File: src/rtl/triumph_pkg.sv
// Shared types for the triumph RV32I pipeline: ALU operations, opcodes, operand selects,
// the decoded-instruction record and immediate extraction helpers.
package triumph_pkg;

  typedef enum logic [3:0] {
    ALU_ADD  = 4'd0,
    ALU_SUB  = 4'd1,
    ALU_SLL  = 4'd2,
    ALU_SLT  = 4'd3,
    ALU_SLTU = 4'd4,
    ALU_XOR  = 4'd5,
    ALU_SRL  = 4'd6,
    ALU_SRA  = 4'd7,
    ALU_OR   = 4'd8,
    ALU_AND  = 4'd9,
    ALU_EQ   = 4'd10,
    ALU_NE   = 4'd11,
    ALU_LT   = 4'd12,
    ALU_GE   = 4'd13,
    ALU_LTU  = 4'd14,
    ALU_GEU  = 4'd15
  } alu_op_e;

  localparam logic [6:0] OPC_LUI      = 7'b0110111;
  localparam logic [6:0] OPC_AUIPC    = 7'b0010111;
  localparam logic [6:0] OPC_JAL      = 7'b1101111;
  localparam logic [6:0] OPC_JALR     = 7'b1100111;
  localparam logic [6:0] OPC_BRANCH   = 7'b1100011;
  localparam logic [6:0] OPC_LOAD     = 7'b0000011;
  localparam logic [6:0] OPC_STORE    = 7'b0100011;
  localparam logic [6:0] OPC_OP_IMM   = 7'b0010011;
  localparam logic [6:0] OPC_OP       = 7'b0110011;
  localparam logic [6:0] OPC_MISC_MEM = 7'b0001111;
  localparam logic [6:0] OPC_SYSTEM   = 7'b1110011;

  localparam logic [1:0] OP_A_RS1  = 2'd0;
  localparam logic [1:0] OP_A_PC   = 2'd1;
  localparam logic [1:0] OP_A_ZERO = 2'd2;

  localparam logic OP_B_RS2 = 1'b0;
  localparam logic OP_B_IMM = 1'b1;

  typedef struct packed {
    logic [4:0]  rs1;
    logic [4:0]  rs2;
    logic [4:0]  rd;
    logic [31:0] imm;
    alu_op_e     alu_op;
    logic [1:0]  op_a_sel;
    logic        op_b_sel;
    logic        rd_we;
    logic        mem_req;
    logic        mem_we;
    logic [2:0]  mem_size;
    logic        branch;
    logic        jump;
    logic        illegal;
  } decode_t;

  function automatic logic [31:0] imm_i(input logic [31:0] instr);
    return {{21{instr[31]}}, instr[30:20]};
  endfunction

  function automatic logic [31:0] imm_s(input logic [31:0] instr);
    return {{21{instr[31]}}, instr[30:25], instr[11:7]};
  endfunction

  function automatic logic [31:0] imm_b(input logic [31:0] instr);
    return {{20{instr[31]}}, instr[7], instr[30:25], instr[11:8], 1'b0};
  endfunction

  function automatic logic [31:0] imm_u(input logic [31:0] instr);
    return {instr[31:12], 12'h000};
  endfunction

  function automatic logic [31:0] imm_j(input logic [31:0] instr);
    return {{12{instr[31]}}, instr[19:12], instr[20], instr[30:21], 1'b0};
  endfunction

  // alt selects SUB/SRA (instr[30]) where the encoding has an alternate form
  function automatic alu_op_e alu_from_funct3(input logic [2:0] funct3, input logic alt);
    alu_op_e op;
    case (funct3)
      3'b000:  op = alt ? ALU_SUB : ALU_ADD;
      3'b001:  op = ALU_SLL;
      3'b010:  op = ALU_SLT;
      3'b011:  op = ALU_SLTU;
      3'b100:  op = ALU_XOR;
      3'b101:  op = alt ? ALU_SRA : ALU_SRL;
      3'b110:  op = ALU_OR;
      default: op = ALU_AND;
    endcase
    return op;
  endfunction

endpackage

File: src/rtl/triumph_decoder.sv
// Purely combinational RV32I decoder: instruction word to register addresses, immediate
// and control fields. Illegal encodings keep only the register addresses and raise illegal.
module triumph_decoder
  import triumph_pkg::*;
(
  input  logic [31:0] instr,
  output decode_t     dec
);

  logic [6:0] opcode;
  logic [2:0] funct3;
  logic [6:0] funct7;
  logic       illegal;
  decode_t    d;

  assign opcode = instr[6:0];
  assign funct3 = instr[14:12];
  assign funct7 = instr[31:25];

  always_comb begin
    d          = '0;
    d.rs1      = instr[19:15];
    d.rs2      = instr[24:20];
    d.rd       = instr[11:7];
    d.alu_op   = ALU_ADD;
    d.op_a_sel = OP_A_RS1;
    d.op_b_sel = OP_B_RS2;
    illegal    = 1'b0;

    case (opcode)
      OPC_LUI: begin
        d.imm      = imm_u(instr);
        d.op_a_sel = OP_A_ZERO;
        d.op_b_sel = OP_B_IMM;
        d.rd_we    = 1'b1;
      end
      OPC_AUIPC: begin
        d.imm      = imm_u(instr);
        d.op_a_sel = OP_A_PC;
        d.op_b_sel = OP_B_IMM;
        d.rd_we    = 1'b1;
      end
      OPC_JAL: begin
        d.imm      = imm_j(instr);
        d.op_a_sel = OP_A_PC;
        d.op_b_sel = OP_B_IMM;
        d.rd_we    = 1'b1;
        d.jump     = 1'b1;
      end
      OPC_JALR: begin
        d.imm      = imm_i(instr);
        d.op_a_sel = OP_A_PC;
        d.op_b_sel = OP_B_IMM;
        d.rd_we    = 1'b1;
        d.jump     = 1'b1;
        illegal    = (funct3 != 3'b000);
      end
      OPC_BRANCH: begin
        d.imm    = imm_b(instr);
        d.branch = 1'b1;
        case (funct3)
          3'b000:  d.alu_op = ALU_EQ;
          3'b001:  d.alu_op = ALU_NE;
          3'b100:  d.alu_op = ALU_LT;
          3'b101:  d.alu_op = ALU_GE;
          3'b110:  d.alu_op = ALU_LTU;
          3'b111:  d.alu_op = ALU_GEU;
          default: illegal  = 1'b1;
        endcase
      end
      OPC_LOAD: begin
        d.imm      = imm_i(instr);
        d.op_b_sel = OP_B_IMM;
        d.rd_we    = 1'b1;
        d.mem_req  = 1'b1;
        d.mem_size = funct3;
        illegal    = (funct3 == 3'b011) || (funct3 == 3'b110) || (funct3 == 3'b111);
      end
      OPC_STORE: begin
        d.imm      = imm_s(instr);
        d.op_b_sel = OP_B_IMM;
        d.mem_req  = 1'b1;
        d.mem_we   = 1'b1;
        d.mem_size = funct3;
        illegal    = (funct3[2] == 1'b1) || (funct3 == 3'b011);
      end
      OPC_OP_IMM: begin
        // shift-immediates reuse imm[11:5] as funct7; only SRAI may set bit 30
        d.imm      = imm_i(instr);
        d.op_b_sel = OP_B_IMM;
        d.rd_we    = 1'b1;
        d.alu_op   = alu_from_funct3(funct3, (funct3 == 3'b101) && funct7[5]);
        if (funct3 == 3'b001)
          illegal = (funct7 != 7'h00);
        else if (funct3 == 3'b101)
          illegal = (funct7 != 7'h00) && (funct7 != 7'h20);
      end
      OPC_OP: begin
        d.rd_we  = 1'b1;
        d.alu_op = alu_from_funct3(funct3, funct7[5]);
        if (funct7 == 7'h20)
          illegal = (funct3 != 3'b000) && (funct3 != 3'b101);
        else
          illegal = (funct7 != 7'h00);
      end
      OPC_MISC_MEM, OPC_SYSTEM: begin
        // FENCE and SYSTEM retire as NOPs in this core
      end
      default: illegal = 1'b1;
    endcase

    if (illegal) begin
      d         = '0;
      d.rs1     = instr[19:15];
      d.rs2     = instr[24:20];
      d.rd      = instr[11:7];
      d.illegal = 1'b1;
    end

    if (d.rd == 5'd0)
      d.rd_we = 1'b0;
  end

  assign dec = d;

endmodule

File: src/rtl/triumph_id_stage.sv
// RV32I decode stage: combinational decode feeding the ID/EX register, with a valid/ready
// handshake toward EX, back-pressure toward IF and a flush from branch resolution.
module triumph_id_stage
  import triumph_pkg::*;
#(
  parameter int              XLEN     = 32,
  parameter logic [XLEN-1:0] RESET_PC = '0
) (
  input  logic            clk_i,
  input  logic            rst_i,
  input  logic            instr_valid_i,
  input  logic [31:0]     instr_data_i,
  input  logic [XLEN-1:0] instr_pc_i,
  output logic            id_ready_o,
  input  logic            flush_i,
  input  logic            ex_ready_i,
  output logic            ex_valid_o,
  output logic [XLEN-1:0] ex_pc_o,
  output logic [4:0]      rs1_addr_o,
  output logic [4:0]      rs2_addr_o,
  output logic [4:0]      rd_addr_o,
  output logic [XLEN-1:0] imm_o,
  output logic [3:0]      alu_op_o,
  output logic [1:0]      op_a_sel_o,
  output logic            op_b_sel_o,
  output logic            rd_we_o,
  output logic            mem_req_o,
  output logic            mem_we_o,
  output logic [2:0]      mem_size_o,
  output logic            branch_o,
  output logic            jump_o,
  output logic            illegal_o
);

  decode_t         dec;
  decode_t         dec_q;
  logic            ex_valid_q;
  logic [XLEN-1:0] ex_pc_q;
  logic            id_ready;

  triumph_decoder u_decoder (
    .instr (instr_data_i),
    .dec   (dec)
  );

  assign id_ready = ex_ready_i | ~ex_valid_q;

  // Flush wins over everything but reset; payload is only written on an accepted load
  always_ff @(posedge clk_i) begin
    if (rst_i) begin
      ex_valid_q <= 1'b0;
      ex_pc_q    <= RESET_PC;
      dec_q      <= '0;
    end else if (flush_i) begin
      ex_valid_q <= 1'b0;
    end else if (id_ready) begin
      ex_valid_q <= instr_valid_i;
      if (instr_valid_i) begin
        dec_q   <= dec;
        ex_pc_q <= instr_pc_i;
      end
    end
  end

  assign id_ready_o = id_ready;
  assign ex_valid_o = ex_valid_q;
  assign ex_pc_o    = ex_pc_q;
  assign rs1_addr_o = dec_q.rs1;
  assign rs2_addr_o = dec_q.rs2;
  assign rd_addr_o  = dec_q.rd;
  assign imm_o      = dec_q.imm;
  assign alu_op_o   = dec_q.alu_op;
  assign op_a_sel_o = dec_q.op_a_sel;
  assign op_b_sel_o = dec_q.op_b_sel;
  assign rd_we_o    = dec_q.rd_we;
  assign mem_req_o  = dec_q.mem_req;
  assign mem_we_o   = dec_q.mem_we;
  assign mem_size_o = dec_q.mem_size;
  assign branch_o   = dec_q.branch;
  assign jump_o     = dec_q.jump;
  assign illegal_o  = dec_q.illegal;

endmodule

File: config.mk
export PLATFORM = asap7
export DESIGN_NAME = triumph_id_stage
export DESIGN_NICKNAME = d
export VERILOG_FILES = /design/src/rtl/triumph_pkg.sv /design/src/rtl/triumph_decoder.sv /design/src/rtl/triumph_id_stage.sv
export SDC_FILE = /design/constraint.sdc
export NUM_CORES = 1
export LEC_CHECK = 0
export BUFFER_PORTS_ARGS = -buffer_cell BUFx2_ASAP7_75t_R
export CAP_MARGIN = 25
export CORE_AREA = 2 2 13.4 13.6
export CORNER = BC
export DETAILED_ROUTE_END_ITERATION = 6
export DIE_AREA = 0 0 15.4 15.6
export PLACE_DENSITY_LB_ADDON = 0.2
export RECOVER_POWER = 50
export SYNTH_ARGS = -nofsm -noshare
export SYNTH_HDL_FRONTEND = slang
export SYNTH_SLANG_ARGS = --single-unit
File: constraint.sdc
# times in ps, capacitances in fF
create_clock -name clk_i -period 260 [get_ports clk_i]
set_clock_uncertainty 15 [all_clocks]
set_input_delay 26 -clock clk_i [delete_from_list [all_inputs] [get_ports clk_i]]
set_output_delay 26 -clock clk_i [all_outputs]
set_load 0.5 [all_outputs]
==> results of run 1 <==
==> registers in the layout, summed over array words and instances, names as in the netlist <==
signal      count
rs2_addr_o      5
alu_op_o        4
ex_valid_o      1
rs1_addr_o      5
mem_we_o        1
mem_req_o       1
branch_o        1
rd_addr_o       5
jump_o          1
ex_pc_o        32
rd_we_o         1
imm_o          32
illegal_o       1
mem_size_o      3
op_b_sel_o      1
op_a_sel_o      2
==> cell families (layout without fill, tap and decap cells) <==
group           after synthesis  in the layout  share of synthesized area
buf+inv                     150            373                      0.120
compound gates              144            144                      0.251
simple gates                142            142                      0.201
flops                        96             96                      0.428
==> worst max-delay path: cells and delay by family, from the launching register on <==
| kind | cells | cell delay [ps] |
|---|---|---|
| AND/OR/NAND/NOR | 4 | 98 |
| AO/OA/AOI/OAI | 2 | 47 |
| flip-flops | 1 | 43 |
| buffers and inverters | 1 | 11 |
==> power breakdown <==
group / switching, mW / total [mW] / internal, mW
logic: 0.0821 / 0.182 / 0.100
clock network: 0.189 / 0.394 / 0.205
registers: 0.00652 / 0.584 / 0.578
==> layout make-up <==
| cell class | instances | area (µm²) | share of cell area |
|---|---|---|---|
| sequential | 96 | 28.0 | 0.328 |
| inverter | 111 | 4.87 | 0.0570 |
| timing repair buffer | 246 | 18.4 | 0.215 |
| multi-input combinational | 286 | 29.6 | 0.346 |
| tap | 84 | 2.45 | 0.0287 |
| clock buffer | 14 | 2.01 | 0.0235 |
| clock inverter | 2 | 0.175 | 0.00205 |
==> path summary, 6_finish.rpt <==
path,end,slack (ps),cells past startpoint
setup reg to reg,mem_size_o[0]$_SDFFE_PP0P_,34,7
setup / recovery,mem_size_o[0]$_SDFFE_PP0P_,34,7
hold / removal,imm_o[9]$_SDFFE_PP0P_,2,4
hold reg to reg,illegal_o$_SDFFE_PP0P_,27,1
==> Yosys cell counts, types with 2 or more instances <==
master	instances	area [µm²]
AO21x1	25	2.19
BUFx2	35	2.55
DFFHQNx1	96	28.0
BUFx6f	2	0.292
AND3x1	8	0.700
AO221x1	4	0.583
NAND2x1	6	0.525
BUFx3	2	0.175
AND2x4	6	0.875
AO22x1	6	0.787
OR3x1	7	0.612
OR2x2	49	4.29
OR5x1	4	0.467
AND2x2	49	4.29
AOI211x1	2	0.350
NOR2x1	4	0.350
OA211x2	52	6.07
AND4x1	6	0.612
INVx1	110	4.81
AO32x1	43	5.02
OA21x2	9	0.919
==> metrics by stage <==
stage	power [mW]	instance area, µm²	cells	worst slack, ps
floorplan	0.703	65.5	532	30.6
global placement	0.764	78.4	756	11.3
detailed placement	0.765	78.4	756	7.28
CTS	1.16	85.3	837	34.5
global route	1.19	85.5	839	25.6
finish	1.16	85.5	839	34.5
==> metal layers <==
| metal | GRT usage | routed length, µm | up-vias |
|---|---|---|---|
| M7 | 0 | 0 | - |
| M6 | 0 | 0 | 0 |
| M5 | 0.0425 | 123 | 0 |
| M4 | 0.0281 | 171 | 113 |
| M3 | 0.174 | 825 | 407 |
| M2 | 0.182 | 642 | 2953 |
| M1 | - | - | 2231 |
==> flow_summary.json, run 1 <==
{
  "hold_viol": 0,
  "die_h_um": 15.6,
  "cts_max_path_buffers": 2,
  "drc": 0,
  "htreeDepth": 3,
  "worst_ep_arrival_time_ps": 250,
  "slowest_delay_ps": 43,
  "post_cts.repair.setup_buffers": 0,
  "drt-initial-drc-count": 205,
  "grt_pass1_wl_um": 2720,
  "portBuffers": 165,
  "rows": 42,
  "grt_start_max_net_pins": 50,
  "area_delta_synth_final_pct": 30.6,
  "insertion_delay_ps": 48,
  "routed_wl_um": 1760,
  "max_cap_viol_count": 0,
  "vias_per_cell": 6.80,
  "die_x_um": 15.4,
  "grt_pass1_vias": 5233,
  "ys_ff_latch": 96,
  "fin_crit_ps": 226,
  "die_area_um2": 240,
  "crit_type": "reg2reg",
  "yosysWarningCount": 1,
  "rsz0062_at_grt": "false",
  "routedWlPerCell_um": 2.10,
  "slew_violations": 0,
  "cts_hold_buf": 65,
  "fin_nets": 819,
  "async_reset_ff_frac": 0,
  "path_cells": "NOR2x1 -> INVx1 -> AND3x1 -> OA31x2 -> AND3x4 -> AND4x1 -> AO32x1",
  "worstMarginPinSlew_ps": 139,
  "layout_common_cells": "BUFx2 (233), INVx1 (110), DFFHQNx1 (96), OA211x2 (52)",
  "hp-class": "in2reg",
  "cts.clk_slew.worst_paths_ps": 21,
  "startpoint": "ex_valid_o$_SDFFE_PP0P_",
  "vias": 5704,
  "dp_hpwl_um": 1330,
  "place.gp.congestion": 0.571,
  "syn_avg_cell_area_um2": 0.123,
  "n_fill_cell": 666,
  "cts_repair_resize_count": 0,
  "netlist_instances": 532,
  "r2r-start": "ex_valid_o$_SDFFE_PP0P_",
  "power.leakage_nw": 57.8,
  "syn_nets": 601,
  "drtPass1Iterations": 4,
  "cts_buffers": 9,
  "core_area_um2": 129,
  "cts_root_buf": "BUFx4",
  "min_from": "instr_data_i[29]",
  "synth.yosys.seq_area_share": 0.428,
  "fmax_ghz": 4.43,
  "crit_path_end_kind": "flop",
  "start_kind": "flop",
  "worstPathMaxFanout": 16,
  "irDropWorstVdd_mv": 4.44,
  "initial_core_util": 0.509,
  "worstPathRequired_ps": 284,
  "final_common_cell": "BUFx2",
  "relSlewSlack": 0.566,
  "syn_area_um2": 65.5,
  "drive_gt1_frac": 0.571,
  "setup_viol": 0,
  "cts_tree": "done",
  "power_density_nw_per_um2": 13600,
  "cpMaxStageDelayCell": "DFFHQNx1",
  "synth_cell_types": 28,
  "grt_overflow": 0,
  "status": "finished, final reports clean",
  "final_antenna_net_count": 0,
  "grt_usage": 0.0873,
  "diodes": 0,
  "synth_ff_type": "DFFHQNx1",
  "fin_hold_ws_ps": 1.91,
  "finalSetupTns_ps": 0,
  "final_util": 0.665,
  "fin_crit_sh": 0.867,
  "clock_sinks": 96,
  "ios": 166
}
Power figures use the tool's default switching activity.
==> run 2, diff against run 1 <==
Settings changed: CELL_PAD_IN_SITES_DETAIL_PLACEMENT from default to 1, CELL_PAD_IN_SITES_GLOBAL_PLACEMENT from default to 1, CORE_AREA 2 2 13.4 13.6 to 2 2 15.1 15.3, DIE_AREA 0 0 15.4 15.6 to 0 0 17.1 17.3.
==> flow_summary.json, run 2 (same netlist as run 1, synthesis figures left out) <==
{
  "status": "finished, final reports clean",
  "drc": 0,
  "relSlewSlack": 0.431,
  "startpoint": "ex_valid_o$_SDFFE_PP0P_",
  "power.leakage_nw": 57.7,
  "vias": 5755,
  "post_cts.repair.setup_buffers": 0,
  "portBuffers": 165,
  "slew_violations": 0,
  "hp-class": "in2reg",
  "grt_pass1_wl_um": 3040,
  "worst_ep_arrival_time_ps": 253,
  "die_x_um": 17.1,
  "vias_per_cell": 6.72,
  "routedWlPerCell_um": 2.31,
  "routed_wl_um": 1980,
  "dp_hpwl_um": 1450,
  "crit_path_end_kind": "flop",
  "worstMarginPinSlew_ps": 182,
  "fmax_ghz": 4.40,
  "worstPathMaxFanout": 16,
  "grt_use_m4": 0.0295,
  "path_cells": "NOR2x1 -> INVx1 -> AND3x1 -> OA31x2 -> AND3x4 -> AND4x1 -> AO32x1",
  "ff2ff_path_depth": 7,
  "max_cap_viol_count": 0,
  "diodes": 0,
  "place_area_um2": 78.9,
  "grt_pass1_vias": 5538,
  "fin_crit_sh": 0.874,
  "crit_type": "reg2reg",
  "drtPass1Iterations": 4,
  "endpoint": "mem_size_o[1]$_SDFFE_PP0P_",
  "irDropWorstVdd_mv": 3.63,
  "power_density_nw_per_um2": 13400,
  "rows": 48,
  "insertion_delay_ps": 49,
  "grt_util_m2": 0.164,
  "setup_viol": 0,
  "start_kind": "flop",
  "ios": 166,
  "final_antenna_net_count": 0,
  "htreeDepth": 3,
  "finalSetupTns_ps": 0,
  "worstPathRequired_ps": 286,
  "grt_start_max_net_pins": 67,
  "cts_buffers": 9,
  "grt_usage": 0.0803,
  "grtUsagem3": 0.164,
  "place.gp.congestion": 0.562,
  "r2r-start": "ex_valid_o$_SDFFE_PP0P_",
  "slowest_delay_ps": 43,
  "initial_core_util": 0.388,
  "grt_overflow": 0,
  "drt-initial-drc-count": 131,
  "cts_tree": "done",
  "postLayoutCellArea_um2": 86.0,
  "fin_crit_ps": 227,
  "cts_root_buf": "BUFx4",
  "die_h_um": 17.3,
  "clock_sinks": 96,
  "final_common_cell": "BUFx2",
  "cts_max_path_buffers": 2,
  "hold_depth": 4,
  "fin_nets": 824,
  "worst-r2r-setup-slack_ps": 33,
  "r2r-end": "mem_size_o[1]$_SDFFE_PP0P_",
  "drive_gt1_frac": 0.574,
  "area_delta_synth_final_pct": 31.3,
  "die_area_um2": 296,
  "core_area_um2": 169,
  "cpMaxStageDelayCell": "DFFHQNx1",
  "hold_viol": 0,
  "rsz0062_at_grt": "false",
  "cts.clk_slew.worst_paths_ps": 22,
  "grt-busiest-layer": "M2",
  "layout_common_cells": "BUFx2 (236), INVx1 (110), DFFHQNx1 (96), OA211x2 (52)"
}
==> run 2: cell count changes in the layout (fill, tap and decap cells not counted), sizes merged <==
cell	delta
BUF	+5
==> run 2: worst min-delay path by stage <==
stage	from	endpoint	slack, ps
6_report	instr_data_i[29]	imm_o[9]$_SDFFE_PP0P_	3
5_1_grt	instr_pc_i[20]	ex_pc_o[20]$_SDFFE_PP0P_	0.3
4_1_cts	instr_data_i[20]	rs2_addr_o[0]$_SDFFE_PP0P_	0.09
3_5_place_dp	rst_i	jump_o$_SDFFE_PP0P_	24
3_3_place_gp	rst_i	jump_o$_SDFFE_PP0P_	24
2_1_floorplan	rst_i	illegal_o$_SDFFE_PP0P_	6
==> run 2: where the power goes <==
group	total, mW	switching [mW]	internal [mW]
sequential	0.584	0.00632	0.578
clock	0.379	0.198	0.181
combinational	0.186	0.0842	0.102
==> run 2: cell type report <==
cell class | instances | area (µm²)
timing repair buffer | 251 | 18.7
clock inverter | 2 | 0.204
clock buffer | 14 | 1.81
sequential | 96 | 28.0
multi-input combinational | 286 | 29.6
inverter | 111 | 4.87
tap | 96 | 2.80
fill | 1248 | 82.7
==> run 2: timing repair <==
action / 4_1_cts / 5_1_grt
hold endpoints to repair: 61 / 1
resized for setup: 0 / 0
hold buffers: 69 / 1
==> run 2: per-layer routing <==
layer	vias to the layer above	wire, µm
M6	0	0
M1	2241	-
M7	-	0
M4	117	183
M2	3027	729
M3	370	954
M5	0	112
==> run 2: through the flow <==
step / hold WS, ps / std cells / power, mW / worst slack (ps) / utilization
6_report: 2.85 / 856 / 1.15 / 32.7 / 0.510
2_1_floorplan: 6.26 / 532 / 0.703 / 30.6 / -
3_5_place_dp: 24.3 / 770 / 0.768 / 5.57 / 0.468
4_1_cts: 0.0938 / 855 / 1.16 / 33.1 / 0.509
5_1_grt: 0.304 / 856 / 1.18 / 27.2 / 0.510
3_3_place_gp: 24.4 / 770 / 0.767 / 11.2 / 0.468
==> run 2: critical path, delay by kind of cell, from the launching register on <==
family	cells	cell delay [ps]
compound gates	2	47
flops	1	43
simple gates	4	100
buf+inv	1	11
